[src/rtl/qed_inst_pkg.sv]
// Shared encodings for the QED instruction-stream constraint blocks:
// RV32 opcode/funct fields, instruction class codes and phase codes.
package qed_inst_pkg;

    localparam logic [6:0] OP_IMM    = 7'b0010011;
    localparam logic [6:0] OP_REG    = 7'b0110011;
    localparam logic [6:0] OP_LOAD   = 7'b0000011;
    localparam logic [6:0] OP_STORE  = 7'b0100011;
    localparam logic [6:0] OP_NOP    = 7'b1111111;

    localparam logic [2:0] F3_SLL    = 3'b001;
    localparam logic [2:0] F3_SR     = 3'b101;
    localparam logic [2:0] F3_ADDSUB = 3'b000;
    localparam logic [2:0] F3_WORD   = 3'b010;

    localparam logic [6:0] F7_BASE   = 7'b0000000;
    localparam logic [6:0] F7_ALT    = 7'b0100000;
    localparam logic [6:0] F7_MULDIV = 7'b0000001;

    typedef enum logic [2:0] {
        CLS_NONE = 3'd0,
        CLS_I    = 3'd1,
        CLS_R    = 3'd2,
        CLS_LW   = 3'd3,
        CLS_SW   = 3'd4,
        CLS_NOP  = 3'd5
    } inst_class_e;

    typedef enum logic [1:0] {
        PH_WARMUP = 2'd0,
        PH_RUN    = 2'd1,
        PH_DRAIN  = 2'd2
    } phase_e;

    function automatic logic is_alu_class(input logic [2:0] cls);
        return (cls == CLS_I) || (cls == CLS_R);
    endfunction

    function automatic logic is_mem_class(input logic [2:0] cls);
        return (cls == CLS_LW) || (cls == CLS_SW);
    endfunction

endpackage

[src/rtl/qed_inst_decode.sv]
// Combinational decode of one instruction word into a QED class; any word
// that fails the register/addressing format check collapses to CLS_NONE.
module qed_inst_decode
    import qed_inst_pkg::*;
#(
    parameter int REG_LIMIT    = 16,
    parameter int ENABLE_MUL   = 1,
    parameter int MEM_BASE_REG = 0
) (
    input  logic [31:0] instruction,
    output logic [2:0]  inst_class
);

    localparam logic [5:0] REG_LIM  = 6'(REG_LIMIT);
    localparam logic [4:0] MEM_BASE = 5'(MEM_BASE_REG);

    logic [6:0]  w_opcode;
    logic [2:0]  w_funct3;
    logic [6:0]  w_funct7;
    logic [4:0]  w_rd;
    logic [4:0]  w_rs1;
    logic [4:0]  w_rs2;
    inst_class_e w_raw_class;
    logic        w_use_rd;
    logic        w_use_rs1;
    logic        w_use_rs2;
    logic        w_is_mem;
    logic        w_fmt_ok;

    assign w_opcode = instruction[6:0];
    assign w_rd     = instruction[11:7];
    assign w_funct3 = instruction[14:12];
    assign w_rs1    = instruction[19:15];
    assign w_rs2    = instruction[24:20];
    assign w_funct7 = instruction[31:25];

    function automatic logic reg_ok(input logic [4:0] r);
        return {1'b0, r} < REG_LIM;
    endfunction

    // Opcode/funct decode, then register-range and memory addressing checks.
    always_comb begin
        w_raw_class = CLS_NONE;
        w_use_rd    = 1'b0;
        w_use_rs1   = 1'b0;
        w_use_rs2   = 1'b0;
        w_is_mem    = 1'b0;
        case (w_opcode)
            OP_IMM: begin
                w_use_rd  = 1'b1;
                w_use_rs1 = 1'b1;
                case (w_funct3)
                    F3_SLL:  w_raw_class = (w_funct7 == F7_BASE) ? CLS_I : CLS_NONE;
                    F3_SR:   w_raw_class = ((w_funct7 == F7_BASE) || (w_funct7 == F7_ALT)) ? CLS_I : CLS_NONE;
                    default: w_raw_class = CLS_I;
                endcase
            end
            OP_REG: begin
                w_use_rd  = 1'b1;
                w_use_rs1 = 1'b1;
                w_use_rs2 = 1'b1;
                case (w_funct7)
                    F7_BASE:   w_raw_class = CLS_R;
                    F7_ALT:    w_raw_class = ((w_funct3 == F3_ADDSUB) || (w_funct3 == F3_SR)) ? CLS_R : CLS_NONE;
                    F7_MULDIV: w_raw_class = ((ENABLE_MUL != 0) && !w_funct3[2]) ? CLS_R : CLS_NONE;
                    default:   w_raw_class = CLS_NONE;
                endcase
            end
            OP_LOAD: begin
                w_use_rd    = 1'b1;
                w_use_rs1   = 1'b1;
                w_is_mem    = 1'b1;
                w_raw_class = (w_funct3 == F3_WORD) ? CLS_LW : CLS_NONE;
            end
            OP_STORE: begin
                w_use_rs1   = 1'b1;
                w_use_rs2   = 1'b1;
                w_is_mem    = 1'b1;
                w_raw_class = (w_funct3 == F3_WORD) ? CLS_SW : CLS_NONE;
            end
            OP_NOP:  w_raw_class = CLS_NOP;
            default: w_raw_class = CLS_NONE;
        endcase

        // Offsets are kept small and based on one register so QED dups stay aligned.
        w_fmt_ok = (!w_use_rd  || reg_ok(w_rd))  &&
                   (!w_use_rs1 || reg_ok(w_rs1)) &&
                   (!w_use_rs2 || reg_ok(w_rs2)) &&
                   (!w_is_mem  || ((instruction[31:30] == 2'b00) && (w_rs1 == MEM_BASE)));
        inst_class = w_fmt_ok ? w_raw_class : CLS_NONE;
    end

endmodule

[src/rtl/qed_inst_stream_constraint.sv]
// Stateful QED instruction-stream constraint: warm-up/run/drain phase FSM,
// NOP-run bound and a sticky first-violation latch around the shared decoder.
module qed_inst_stream_constraint
    import qed_inst_pkg::*;
#(
    parameter int REG_LIMIT    = 16,
    parameter int ENABLE_MUL   = 1,
    parameter int ENABLE_MEM   = 1,
    parameter int MEM_BASE_REG = 0,
    parameter int MAX_NOP_RUN  = 4,
    parameter int WARMUP_INSTS = 8
) (
    input  logic        clk,
    input  logic        rst_n,
    input  logic [31:0] instruction,
    input  logic        inst_valid,
    input  logic        drain_req,
    output logic        allowed,
    output logic [2:0]  inst_class,
    output logic [1:0]  phase,
    output logic [7:0]  nop_run,
    output logic        violation,
    output logic [31:0] viol_instr
);

    localparam logic [15:0] WARM_TGT = 16'(WARMUP_INSTS);
    localparam logic [7:0]  NOP_MAX  = 8'(MAX_NOP_RUN);
    localparam phase_e      PH_RESET = (WARMUP_INSTS == 0) ? PH_RUN : PH_WARMUP;

    phase_e      r_phase;
    logic [15:0] r_warm_cnt;
    logic [7:0]  r_nop_run;
    logic        r_violation;
    logic [31:0] r_viol_instr;

    logic [2:0]  w_class;
    logic        w_is_nop;
    logic        w_phase_ok;
    logic        w_nop_ok;
    logic        w_allowed;
    logic        w_warm_done;

    qed_inst_decode #(
        .REG_LIMIT    (REG_LIMIT),
        .ENABLE_MUL   (ENABLE_MUL),
        .MEM_BASE_REG (MEM_BASE_REG)
    ) u_decode (
        .instruction (instruction),
        .inst_class  (w_class)
    );

    // Legality of the current word given the phase and the running NOP count.
    always_comb begin
        w_is_nop = (w_class == CLS_NOP);
        w_nop_ok = !w_is_nop || (r_nop_run < NOP_MAX);
        case (r_phase)
            PH_WARMUP: w_phase_ok = is_alu_class(w_class) || w_is_nop;
            PH_RUN:    w_phase_ok = is_alu_class(w_class) || w_is_nop ||
                                    (is_mem_class(w_class) && (ENABLE_MEM != 0));
            PH_DRAIN:  w_phase_ok = w_is_nop;
            default:   w_phase_ok = 1'b0;
        endcase
        w_allowed   = (w_class != CLS_NONE) && w_phase_ok && w_nop_ok;
        w_warm_done = inst_valid && w_allowed && (r_phase == PH_WARMUP) && !w_is_nop &&
                      ((r_warm_cnt + 16'd1) == WARM_TGT);
    end

    // Phase FSM, warm-up and NOP counters, first-violation capture.
    always_ff @(posedge clk or negedge rst_n) begin
        if (!rst_n) begin
            r_phase      <= PH_RESET;
            r_warm_cnt   <= 16'd0;
            r_nop_run    <= 8'd0;
            r_violation  <= 1'b0;
            r_viol_instr <= 32'd0;
        end else begin
            if (inst_valid) begin
                if (w_allowed) begin
                    if (w_is_nop) begin
                        r_nop_run <= (r_nop_run == 8'hFF) ? 8'hFF : (r_nop_run + 8'd1);
                    end else begin
                        r_nop_run <= 8'd0;
                    end
                    if ((r_phase == PH_WARMUP) && !w_is_nop) begin
                        r_warm_cnt <= r_warm_cnt + 16'd1;
                    end
                end else begin
                    r_violation <= 1'b1;
                    if (!r_violation) begin
                        r_viol_instr <= instruction;
                    end
                end
            end
            // Drain requests win over warm-up completion and need no valid instruction.
            case (r_phase)
                PH_WARMUP: begin
                    if (drain_req) begin
                        r_phase <= PH_DRAIN;
                    end else if (w_warm_done) begin
                        r_phase <= PH_RUN;
                    end
                end
                PH_RUN: begin
                    if (drain_req) begin
                        r_phase <= PH_DRAIN;
                    end
                end
                PH_DRAIN: r_phase <= PH_DRAIN;
                default:  r_phase <= PH_DRAIN;
            endcase
        end
    end

    assign allowed    = w_allowed;
    assign inst_class = w_class;
    assign phase      = r_phase;
    assign nop_run    = r_nop_run;
    assign violation  = r_violation;
    assign viol_instr = r_viol_instr;

`ifdef FORMAL
    assume property (@(posedge clk) disable iff (!rst_n) inst_valid |-> allowed);
`endif

endmodule

[config.mk]
export PLATFORM = ihp-sg13g2
export DESIGN_NAME = qed_inst_stream_constraint
export DESIGN_NICKNAME = d
export VERILOG_FILES = /design/src/rtl/qed_inst_pkg.sv /design/src/rtl/qed_inst_decode.sv /design/src/rtl/qed_inst_stream_constraint.sv
export SDC_FILE = /design/constraint.sdc
export NUM_CORES = 1
export LEC_CHECK = 0
export BUFFER_PORTS_ARGS = -buffer_cell sg13g2_buf_4
export CAP_MARGIN = 10
export CORE_MARGIN = 17
export CORE_UTILIZATION = 35
export DETAILED_ROUTE_END_ITERATION = 6
export PLACE_DENSITY = 0.65
export SETUP_SLACK_MARGIN = 0.02
export SYNTH_ARGS = -nofsm -noshare
export SYNTH_HDL_FRONTEND = slang
export SYNTH_HIERARCHICAL = 1
export SYNTH_SLANG_ARGS = --single-unit
[constraint.sdc]
create_clock -name clk -period 3.48 [get_ports clk]
set_clock_uncertainty 0.1 [all_clocks]
set_input_delay 0.348 -clock clk [delete_from_list [all_inputs] [get_ports clk]]
set_output_delay 0.348 -clock clk [all_outputs]
set_load 0.01 [all_outputs]
==> implementation parameters, run 1 <==
Parameter                              Value

Run status
  Result of the run ... complete, but fails checks
  Violated checks ... max-fanout violations

Pwr
  NetSw ... 239 uW
  Logic gate share of total power ... 5.2%
  Total internal power ... 1320 uW
  Fraction of power spent switching nets ... 15.3%
  Power per unit of standard cell area ... 236 mW/mm^2
  Worst IR Drop VDD ... 5.43 mV
  Relative contribution of sequential cells to total power ... 59.7%
  Clk pwr share ... 35.1%
  Leakage power ... 0.506 uW

Routing
  Routed vias/inst ... 6.13
  Remaining antenna violation count after routing ... 0
  Remaining DRCs ... 0
  Total wirelength of the detailed-routed design ... 10.0 mm
  Number of iterations in the first detailed-routing pass ... 4
  Detailed-route via count ... 2110
  Drt initial violations ... 110
  Avg WL per Cell ... 29.2 um

Die
  Die outline width ... 154 um
  Boundary pin count ... 83
  Area of the core region ... 0.0139 sq mm
  Overall die height ... 154 um
  Well-Tap Cells ... 0
  Number of rows created at floorplan ... 31
  Initial core utilization ... 36.0%
  Die Footprint ... 0.0236 sq mm

Cells and area
  Combined flip-flop and latch cell area ... 0.00289 sq mm
  Post-route non-filler standard cell count ... 344
  Layout-stage area growth over the synthesis result ... 31.7%
  Final-layout fill cell count ... 799
  Share of final-layout standard cells stronger than drive strength 1 ... 32.3%
  Layout net count ... 377
  Final non-filler cell area ... 0.00661 sq mm
  Combined area of the multi-input logic cells ... 0.00193 sq mm
  Highest-count cells in the layout ignoring fill and taps ... sg13g2_buf_4, sg13g2_dfrbpq_1, sg13g2_mux2_1, sg13g2_buf_8, sg13g2_buf_1
  Most common cell after layout, fill and taps aside ... sg13g2_buf_4
  Antenna cell count ... 0
  Final core occ ... 47.4%

Yosys
  Area of the mapped netlist ... 0.00502 sq mm
  Nets in the synthesized netlist ... 267
  Average cell area after synthesis ... 21.7 sq um
  Count of synthesis-stage warnings from yosys ... 4
  Number of distinct library cells after synthesis ... 36
  Post-Synthesis Cells ... 231
  FF+latch count, synth ... 59
  Most used flip-flop cell after synthesis ... sg13g2_dfrbpq_1
  Sequential share of the synthesized area ... 57.6%

Timing
  Max-fanout violation count ... 1
  Final Max Tran Viols ... 0
  Final hold viol count ... 0
  Max-slew headroom ... 84.2%
  Fraction of the cycle the final worst path needs ... 70.6%
  Upper clock frequency limit ... 407 MHz
  Worst hold slack across all endpoints ... 94.2 ps
  Setup repair after global routing missed its margin ... no
  Summed negative setup slack over all endpoints ... 0 ps
  Worst Max-Slew Pin Slew ... 396 ps
  Fin crit period ... 2460 ps
  Final-report setup violation count ... 0

Global routing
  Number of global-route vias before repair ... 2281
  Maximum number of pins on one net before global-route repair ... 17
  First-pass GRT wire length ... 15.7 mm
  GRT Util Overall ... 6.05%
  Remaining global-route overflow ... 0
  Antenna violations before repair ... 0

Clock network
  Reg clk slew, reported paths ... 30 ps
  Insertion delay to the later sink of the worst-skew pair ... 330 ps
  Post-CTS Setup Inserts ... 0
  Resize count post-CTS ... 0
  Number of buffers added to fix hold violations after cts ... 0
  Clock root buffer ... sg13g2_buf_4
  Total CTS buffers ... 17
  Clock tree from TritonCTS ... built
  Clock sink count ... 59
  Number of buffers between clock root and the deepest sink ... 2
  Number of H-tree levels ... 4

Min path
  Tightest Hold Check Type ... primary input to async pin

Critical path
  Crit path arrival time ... 2570 ps
  Worst Path Class, Setup ... primary input to flip-flop
  Largest driver fanout on the critical path ... 8
  CP endpoint kind ... flip-flop
  Type of element launching the critical path ... primary input
  WP data required ... 3590 ps

Place
  Count of input and output buffers ... 82
  Placed cell count ... 322
  Hpwl dp ... 8.01 mm
  Area after DPL ... 0.00619 sq mm
  Gp weighted congestion ... 0.486

Flow run
  Number of violations of the max-capacitance limit ... 0
[sequential cells by signal (all words and copies together) (netlist names)]
| name | flops |
|---|---|
| phase | 2 |
| r_warm_cnt | 16 |
| viol_instr | 32 |
| violation | 1 |
| nop_run | 8 |
[final cells by class]
class | instances | share of cell area, %
Sequential cell | 59 | 43.7
Multi-Input combinational cell | 154 | 29.2
Timing Repair Buffer | 99 | 19.9
Clock buffer | 17 | 5.93
Inverter | 10 | 0.823
Clock inverter | 5 | 0.412
[routing by layer]
layer / routed length, um / GRT usage [%]
Metal2: 4910 / 14.1
Metal3: 4970 / 10.5
Metal4: 135 / 0
Metal5: 19 / 0
[power by group through the flow]
stage / Sequential, uW / Clock, uW / Combinational [uW]
2_1_floorplan: 944 / 0 / 14.8
3_3_place_gp: 941 / 0 / 81.1
3_5_place_dp: 941 / 0 / 81.8
4_1_cts: 933 / 556 / 82.4
5_1_grt: 934 / 590 / 87.7
6_report: 933 / 549 / 81.2
[kinds of logic (layout without fill, tap and decap cells)]
logic type	Yosys count	in the layout	synth area share, %
buffers and inverters	18	131	3.90
xor gates and xnor gates	17	17	4.92
DFF	59	59	57.6
AOI/OAI and AO/OA	22	22	4.55
muxes	34	34	12.3
and+or+nand+nor	81	81	16.7
[Yosys cell counts, types with 3 or more instances]
master	instances	area share [%]
sg13g2_nor2_1	8	1.2
sg13g2_dfrbpq_1	59	58
sg13g2_nor3_1	10	1.8
sg13g2_nor4_1	7	1.5
sg13g2_o21ai_1	7	1.3
sg13g2_nand2_1	9	1.3
sg13g2_a22oi_1	3	0.65
sg13g2_and2_1	10	1.8
sg13g2_buf_8	4	1.9
sg13g2_a21oi_1	7	1.3
sg13g2_mux2_1	33	12
sg13g2_xnor2_1	12	3.5
sg13g2_nor4_2	3	1.3
sg13g2_or4_1	3	0.87
sg13g2_inv_1	10	1.1
sg13g2_nand4_1	6	1.3
sg13g2_xor2_1	5	1.4
sg13g2_nand3_1	10	1.8
[path summary, 6_finish.rpt]
path / startpoint / endpoint / slack [ps] / depth (start not counted)
max reg2reg: phase[0]$_DFFE_PN0P_ / viol_instr[27]$_DFFE_PN0P_ / 1770 / 7
min in group clk: instruction[9] / viol_instr[9]$_DFFE_PN0P_ / 110 / 2
min: rst_n / r_warm_cnt[3]$_DFFE_PN0P_ / 90 / 1
min reg2reg: r_warm_cnt[2]$_DFFE_PN0P_ / r_warm_cnt[2]$_DFFE_PN0P_ / 180 / 1
max in group asynchronous: rst_n / viol_instr[17]$_DFFE_PN0P_ / 2290 / 5
max: instruction[17] / viol_instr[27]$_DFFE_PN0P_ / 1020 / 12
[worst max-delay path, cell delays in order]
cell and delay (ps):
sg13g2_buf_4 60, sg13g2_or4_1 210, sg13g2_nor3_1 210, sg13g2_o21ai_1 120
sg13g2_nor3_1 340, sg13g2_nand3b_1 160, sg13g2_o21ai_1 120, sg13g2_nor3_2 100
sg13g2_nor3_2 270, sg13g2_buf_2 210, sg13g2_buf_1 210, sg13g2_mux2_1 210
[metrics by stage]
step	total power, uW	setup WS (ps)
after CTS	1570	1040
after global placement	1020	801
after detailed placement	1020	692
final	1560	1020
after floorplan	959	1260
after global routing	1610	872
(Power assumes the default switching activity.)
==> run 2: changes to the inputs <==
clock period = 2.4 ns   (was 3.48 ns; I/O delays follow)
==> run 2 against run 1 <==
Net effect: the flow still finishes with violations (max-fanout violations); core utilization up 4.0 points; non-clock buffer count up 40; cell count up 12%; register-to-register slack worse by 790 ps; sequential share of layout area down 3.4 points; critical path depth down 2; largest cell class unchanged; highest routed layer is now Metal4.
==> implementation parameters, run 2 (same netlist as run 1, synthesis figures left out) <==
Parameter                              Value

Run status
  Result of the run ... complete, but fails checks
  Violated checks ... max-fanout violations

Routing
  Detailed-route via count ... 2188 (+3.7%)
  Total wirelength of the detailed-routed design ... 10.4 mm (+3.1%)
  Remaining antenna violation count after routing ... 0 (unchanged)
  Routed vias/inst ... 5.70 (-7.1%)
  Number of iterations in the first detailed-routing pass ... 4 (unchanged)
  Drt initial violations ... 48 (-56%)
  Avg WL per Cell ... 27.0 um (-7.6%)
  Remaining DRCs ... 0 (unchanged)

Place
  Area after DPL ... 0.00624 sq mm (+0.70%)
  Hpwl dp ... 8.12 mm (+1.3%)
  Count of input and output buffers ... 82 (unchanged)
  Gp weighted congestion ... 0.472 (-2.9%)
  Post-placement worst setup slack ... 58.9 ps (-633 ps)

Min path
  Hold wc startpoint ... instruction[18]
  Tightest Hold Check Type ... primary input to flip-flop

Cells and area
  Share of final-layout standard cells stronger than drive strength 1 ... 30.2% (-2.1 points)
  Highest-count cells in the layout ignoring fill and taps ... sg13g2_buf_4, sg13g2_dfrbpq_1, sg13g2_mux2_1, sg13g2_buf_1, sg13g2_dlygate4sd3_1
  Antenna cell count ... 0 (unchanged)
  Layout-stage area growth over the synthesis result ... 42.8%
  Final non-filler cell area ... 0.00717 sq mm (+8.4%)
  Max reg flops ... 32 (unchanged)
  Final core occ ... 51.4% (+4.0 points)
  Layout net count ... 417 (+11%)
  Most common cell after layout, fill and taps aside ... sg13g2_buf_4

Critical path
  Worst Path Class, Setup ... primary input to primary output
  Buf/Inv on CP ... 4 (+1)
  WP data required ... 2060 ps (-1530 ps)
  Most common cell on crit path ... sg13g2_buf_4
  Type of element launching the critical path ... primary input
  Largest driver fanout on the critical path ... 5 (-3)
  Cell-by-cell listing of the critical path ... dlygate4sd3_1 > buf_4 > or4_1 > nor4_2 > o21ai_1 > a221oi_1 > buf_1 > nor2_2 > nor3_2 > buf_4
  R2r startpoint ... phase[0]$_DFFE_PN0P_
  Crit path arrival time ... 1910 ps (-660 ps)
  CP delay by family, top ... buffers and inverters
  Startpoint of the worst setup timing path ... instruction[31]
  CP endpoint kind ... primary output
  Slowest CP cell ... sg13g2_dlygate4sd3_1
  Worst path max stage delay ... 360 ps (+20 ps)

Clock network
  Number of H-tree levels ... 4 (unchanged)
  Clock sink count ... 59 (unchanged)
  Clock tree from TritonCTS ... built
  Reg clk slew, reported paths ... 30 ps (about the same)
  Clock root buffer ... sg13g2_buf_4
  Insertion delay to the later sink of the worst-skew pair ... 330 ps (about the same)
  Total CTS buffers ... 17 (unchanged)
  Number of buffers between clock root and the deepest sink ... 2 (unchanged)

Timing
  Worst Max-Slew Pin Slew ... 298 ps (-98.9 ps)
  Fraction of the cycle the final worst path needs ... 93.8%
  Fin crit period ... 2250 ps
  Final-report setup violation count ... 0 (unchanged)
  Setup repair after global routing missed its margin ... no
  Max-fanout violation count ... 1 (unchanged)
  Final Max Tran Viols ... 0 (unchanged)
  Summed negative setup slack over all endpoints ... 0 ps (unchanged)
  Final worst setup slack ... 148 ps (-876 ps)
  Max-slew headroom ... 88.1% (+3.9 points)
  Upper clock frequency limit ... 444 MHz
  Final hold viol count ... 0 (unchanged)

Pwr
  Clk pwr share ... 34.5% (-0.6 points)
  Logic gate share of total power ... 6.3% (+1.1 points)
  Total internal power ... 1940 uW (+47%)
  Fraction of power spent switching nets ... 15.0% (-0.28 points)
  Worst IR Drop VDD ... 5.15 mV (-5.2%)
  Total power draw ... 2290 uW (+46%)
  Leakage power ... 0.493 uW (-2.7%)
  NetSw ... 343 uW (+43%)
  Power per unit of standard cell area ... 319 mW/mm^2 (+35%)
  Relative contribution of sequential cells to total power ... 59.2% (-0.5 points)

Die
  Well-Tap Cells ... 0 (unchanged)
  Boundary pin count ... 83 (unchanged)
  Overall die height ... 154 um (unchanged)
  Die outline width ... 154 um (unchanged)
  Die Footprint ... 0.0236 sq mm (unchanged)
  Initial core utilization ... 36.0% (unchanged)
  Number of rows created at floorplan ... 31 (unchanged)
  Area of the core region ... 0.0139 sq mm (unchanged)

Global routing
  Remaining global-route overflow ... 0 (unchanged)
  First-pass GRT wire length ... 16.0 mm (+1.9%)
  Antenna violations before repair ... 0 (unchanged)
  Maximum number of pins on one net before global-route repair ... 17 (unchanged)
  Number of global-route vias before repair ... 2400 (+5.2%)
  GRT Util Overall ... 6.11% (+0.059 points)

Flow run
  Number of violations of the max-capacitance limit ... 0 (unchanged)
==> run 2: final cells by class <==
type                       instances  area [sq um]
clock inverter                     5          27.2
multi-input combinational        154          1930
timing repair buffer             139          1870
fill                             731          6780
sequential                        59          2890
clock buffer                      17           392
inverter                          10          54.4
==> run 2: path summary, 6_finish.rpt <==
| path | slack (ps) | cells after the start | end |
|---|---|---|---|
| max | 150 | 10 | allowed |
| max in group asynchronous | 1100 | 5 | viol_instr[23]$_DFFE_PN0P_ |
| min in group asynchronous | 380 | 2 | r_warm_cnt[3]$_DFFE_PN0P_ |
| min | 10 | 2 | viol_instr[18]$_DFFE_PN0P_ |
| min reg2reg | 180 | 1 | r_warm_cnt[2]$_DFFE_PN0P_ |
| max reg2reg | 980 | 6 | r_warm_cnt[8]$_DFFE_PN0P_ |
==> run 2: routing by layer <==
metal | up-vias | GRT usage [%] | wire (um)
Metal2 | 977 | 14.0 | 5120
Metal4 | 0 | 0 | 101
Metal3 | 33 | 10.8 | 5140
Metal5 | - | 0 | 0
Metal1 | 1178 | - | -
==> run 2: what timing repair did <==
| action | in CTS | in global routing |
|---|---|---|
| resized for setup | 0 | 1 |
| setup buffers | 0 | 11 |
| endpoints found under the hold margin | 20 | 7 |
| hold buffers | 18 | 7 |
| setup endpoints to repair | 0 | 37 |
==> run 2: metrics by stage <==
stage | hold WS [ps] | cells
final | 15.0 | 384
after global placement | 172 | 326
after floorplan | 159 | 231
after CTS | 0.606 | 366
after global routing | 0.927 | 384
after detailed placement | 177 | 326
==> run 2: power groups by stage <==
stage	combinational [uW]	sequential, uW	clock, uW
floorplan	21.5	1370	0
global placement	118	1360	0
detailed placement	119	1360	0
CTS	138	1350	807
global route	155	1350	854
finish	144	1350	788
==> run 3: changes to the inputs <==
MAX_ROUTING_LAYER = Metal4   (was unset)
RECOVER_POWER = 100   (was unset)
==> run 3 against run 2 <==
Net effect: the run still ends with max-fanout violations unresolved; non-clock buffer count did not move; combinational power fell by 8%; clock power barely moved; maximum frequency fell by 0.54%; sequential share of layout area rose by 1.1 points; clock-buffer cell count did not move; worst hold slack improved by 2.0 ps; critical endpoint is now viol_instr[10]$_DFFE_PN0P_; register-to-register slack barely moved; highest routed layer unchanged; core utilization fell by 1.4 points; sequential power barely moved; final area fell by 2.7%.
==> implementation parameters, run 3 (same netlist as run 1, synthesis figures left out) <==
Parameter                              Value

Clock network
  Clock root buffer ... sg13g2_buf_4
  Reg clk slew, reported paths ... 30 ps (about the same)
  Number of H-tree levels ... 4 (unchanged)
  Clock tree from TritonCTS ... built
  Number of buffers between clock root and the deepest sink ... 2 (unchanged)
  Clock sink count ... 59 (unchanged)
  Total CTS buffers ... 17 (unchanged)
  Insertion delay to the later sink of the worst-skew pair ... 330 ps (about the same)

Cells and area
  Layout-stage area growth over the synthesis result ... 39.0%
  Most common cell after layout, fill and taps aside ... sg13g2_dfrbpq_1
  Final non-filler cell area ... 0.00698 sq mm (-2.7%)
  Antenna cell count ... 0 (unchanged)
  Max reg flops ... 32 (unchanged)
  Highest-count cells in the layout ignoring fill and taps ... sg13g2_dfrbpq_1, sg13g2_buf_1, sg13g2_buf_4, sg13g2_mux2_1, sg13g2_dlygate4sd2_1
  Final core occ ... 50.0% (-1.4 points)
  Layout net count ... 417 (unchanged)
  Post-route non-filler standard cell count ... 384 (unchanged)
  Share of final-layout standard cells stronger than drive strength 1 ... 16.9% (-13 points)

Run status
  Result of the run ... complete, but fails checks
  Violated checks ... max-fanout violations

Global routing
  First-pass GRT wire length ... 16.0 mm (+0.27%)
  GRT Util Overall ... 8.49% (+2.4 points)
  Remaining global-route overflow ... 0 (unchanged)
  Maximum number of pins on one net before global-route repair ... 17 (unchanged)
  Number of global-route vias before repair ... 2413 (+0.54%)
  Antenna violations before repair ... 0 (unchanged)

Critical path
  WP data required ... 2510 ps (+450 ps)
  Crit path arrival time ... 2380 ps (+470 ps)
  Largest driver fanout on the critical path ... 8 (+3)
  Worst Path Class, Setup ... primary input to flip-flop
  Number of cell instances on the worst register-to-register path ... 6 (unchanged)
  Type of element launching the critical path ... primary input
  CP endpoint kind ... flip-flop

Routing
  Routed vias/inst ... 5.76 (+1.1%)
  Avg WL per Cell ... 27.0 um (+0.30%)
  Detailed-route via count ... 2211 (+1.1%)
  Routed length on Metal3 ... 5.09 mm (-0.82%)
  Metal4 routed wirelength ... 110 um (+8.9%)
  Number of iterations in the first detailed-routing pass ... 4 (unchanged)
  Highest routing layer actually used ... Metal4
  Sum of routed wire segments on Metal2 ... 5.18 mm (+1.3%)
  Remaining antenna violation count after routing ... 0 (unchanged)
  Total wirelength of the detailed-routed design ... 10.4 mm (+0.30%)
  Drt initial violations ... 76 (+58%)
  Remaining DRCs ... 0 (unchanged)

Place
  Area after DPL ... 0.00624 sq mm (unchanged)
  Gp weighted congestion ... 0.587 (+25%)
  Count of input and output buffers ... 82 (unchanged)
  Placed cell count ... 326 (unchanged)
  Hpwl dp ... 8.12 mm (unchanged)

Flow run
  Number of violations of the max-capacitance limit ... 0 (unchanged)

Timing
  Fraction of the cycle the final worst path needs ... 94.3% (+0.51 points)
  Final-report setup violation count ... 0 (unchanged)
  Summed negative setup slack over all endpoints ... 0 ps (unchanged)
  Final Max Tran Viols ... 0 (unchanged)
  Worst hold slack across all endpoints ... 17.0 ps (+1.98 ps)
  Max-fanout violation count ... 1 (unchanged)
  Setup repair after global routing missed its margin ... no
  Worst Max-Slew Pin Slew ... 294 ps (-3.22 ps)
  Max-slew headroom ... 88.3% (+0.13 points)
  Fin crit period ... 2260 ps (+12.1 ps)
  Final hold viol count ... 0 (unchanged)
  Upper clock frequency limit ... 442 MHz (-0.54%)

Die
  Boundary pin count ... 83 (unchanged)
  Initial core utilization ... 36.0% (unchanged)
  Area of the core region ... 0.0139 sq mm (unchanged)
  Well-Tap Cells ... 0 (unchanged)
  Number of rows created at floorplan ... 31 (unchanged)
  Overall die height ... 154 um (unchanged)
  Die Footprint ... 0.0236 sq mm (unchanged)
  Die outline width ... 154 um (unchanged)

Pwr
  Power per unit of standard cell area ... 325 mW/mm^2 (+2.0%)
  Worst IR Drop VDD ... 4.55 mV (-12%)
  Leakage power ... 0.493 uW (+0.11%)

Min path
  Hold path depth ... 2 (unchanged)
  Tightest Hold Check Type ... primary input to flip-flop
run 3: cell types whose count changed in the layout (fill, tap and decap cells not counted), sizes merged:
cell / before / now
dlygate4sd2: 0 / 26
buf: 131 / 105
run 3: stage by stage:
step	total power, uW	worst slack (ps)
after CTS	2300	32.3
final	2270	136
after global placement	1480	98.7
after floorplan	1390	286
after global routing	2350	33.6
after detailed placement	1480	58.9
run 3: final cells by class:
cell class	instances	area, sq um
timing repair buffer	139	1690
inverter	10	54.4
clock buffer	17	392
multi-input combinational	154	1920
fill	752	6970
sequential	59	2890
clock inverter	5	27.2
run 3: critical path, cell delays in order:
cell and delay, ps:
sg13g2_dlygate4sd3_1 360, sg13g2_buf_1 90, sg13g2_or4_1 240, sg13g2_nor4_2 130, sg13g2_o21ai_1 90, sg13g2_a221oi_1 290, sg13g2_nand3b_1 140, sg13g2_o21ai_1 110
sg13g2_nor3_2 100, sg13g2_nor3_2 120, sg13g2_buf_8 110, sg13g2_buf_1 170, sg13g2_mux2_1 200
run 3: power by group:
part           internal, uW  switching (uW)
Combinational          80.0            53.1
Sequential             1340            7.52
Clock                   507             279
Total                  1930             339
run 3: final timing paths:
check / startpoint / end / slack [ps]
setup / recovery: instruction[31] / viol_instr[10]$_DFFE_PN0P_ / 140
hold / removal: instruction[19] / viol_instr[19]$_DFFE_PN0P_ / 20
setup reg to reg: phase[0]$_DFFE_PN0P_ / r_warm_cnt[8]$_DFFE_PN0P_ / 990
hold reg to reg: r_warm_cnt[2]$_DFFE_PN0P_ / r_warm_cnt[2]$_DFFE_PN0P_ / 180
max in group asynchronous: rst_n / viol_instr[23]$_DFFE_PN0P_ / 1050
min in group asynchronous: rst_n / r_warm_cnt[3]$_DFFE_PN0P_ / 430
run 3: per-layer routing:
metal | up-vias | GRT usage [%]
Metal5 | - | -
Metal1 | 1179 | -
Metal3 | 29 | 10.9
Metal4 | 0 | 0
Metal2 | 1003 | 13.9
run 3: repair_timing:
action | in CTS | in global routing
endpoints found under the setup margin | 0 | 37
setup buffers | 0 | 11
resized for setup | 0 | 1
endpoints found under the hold margin | 20 | 7
hold buffers | 18 | 7
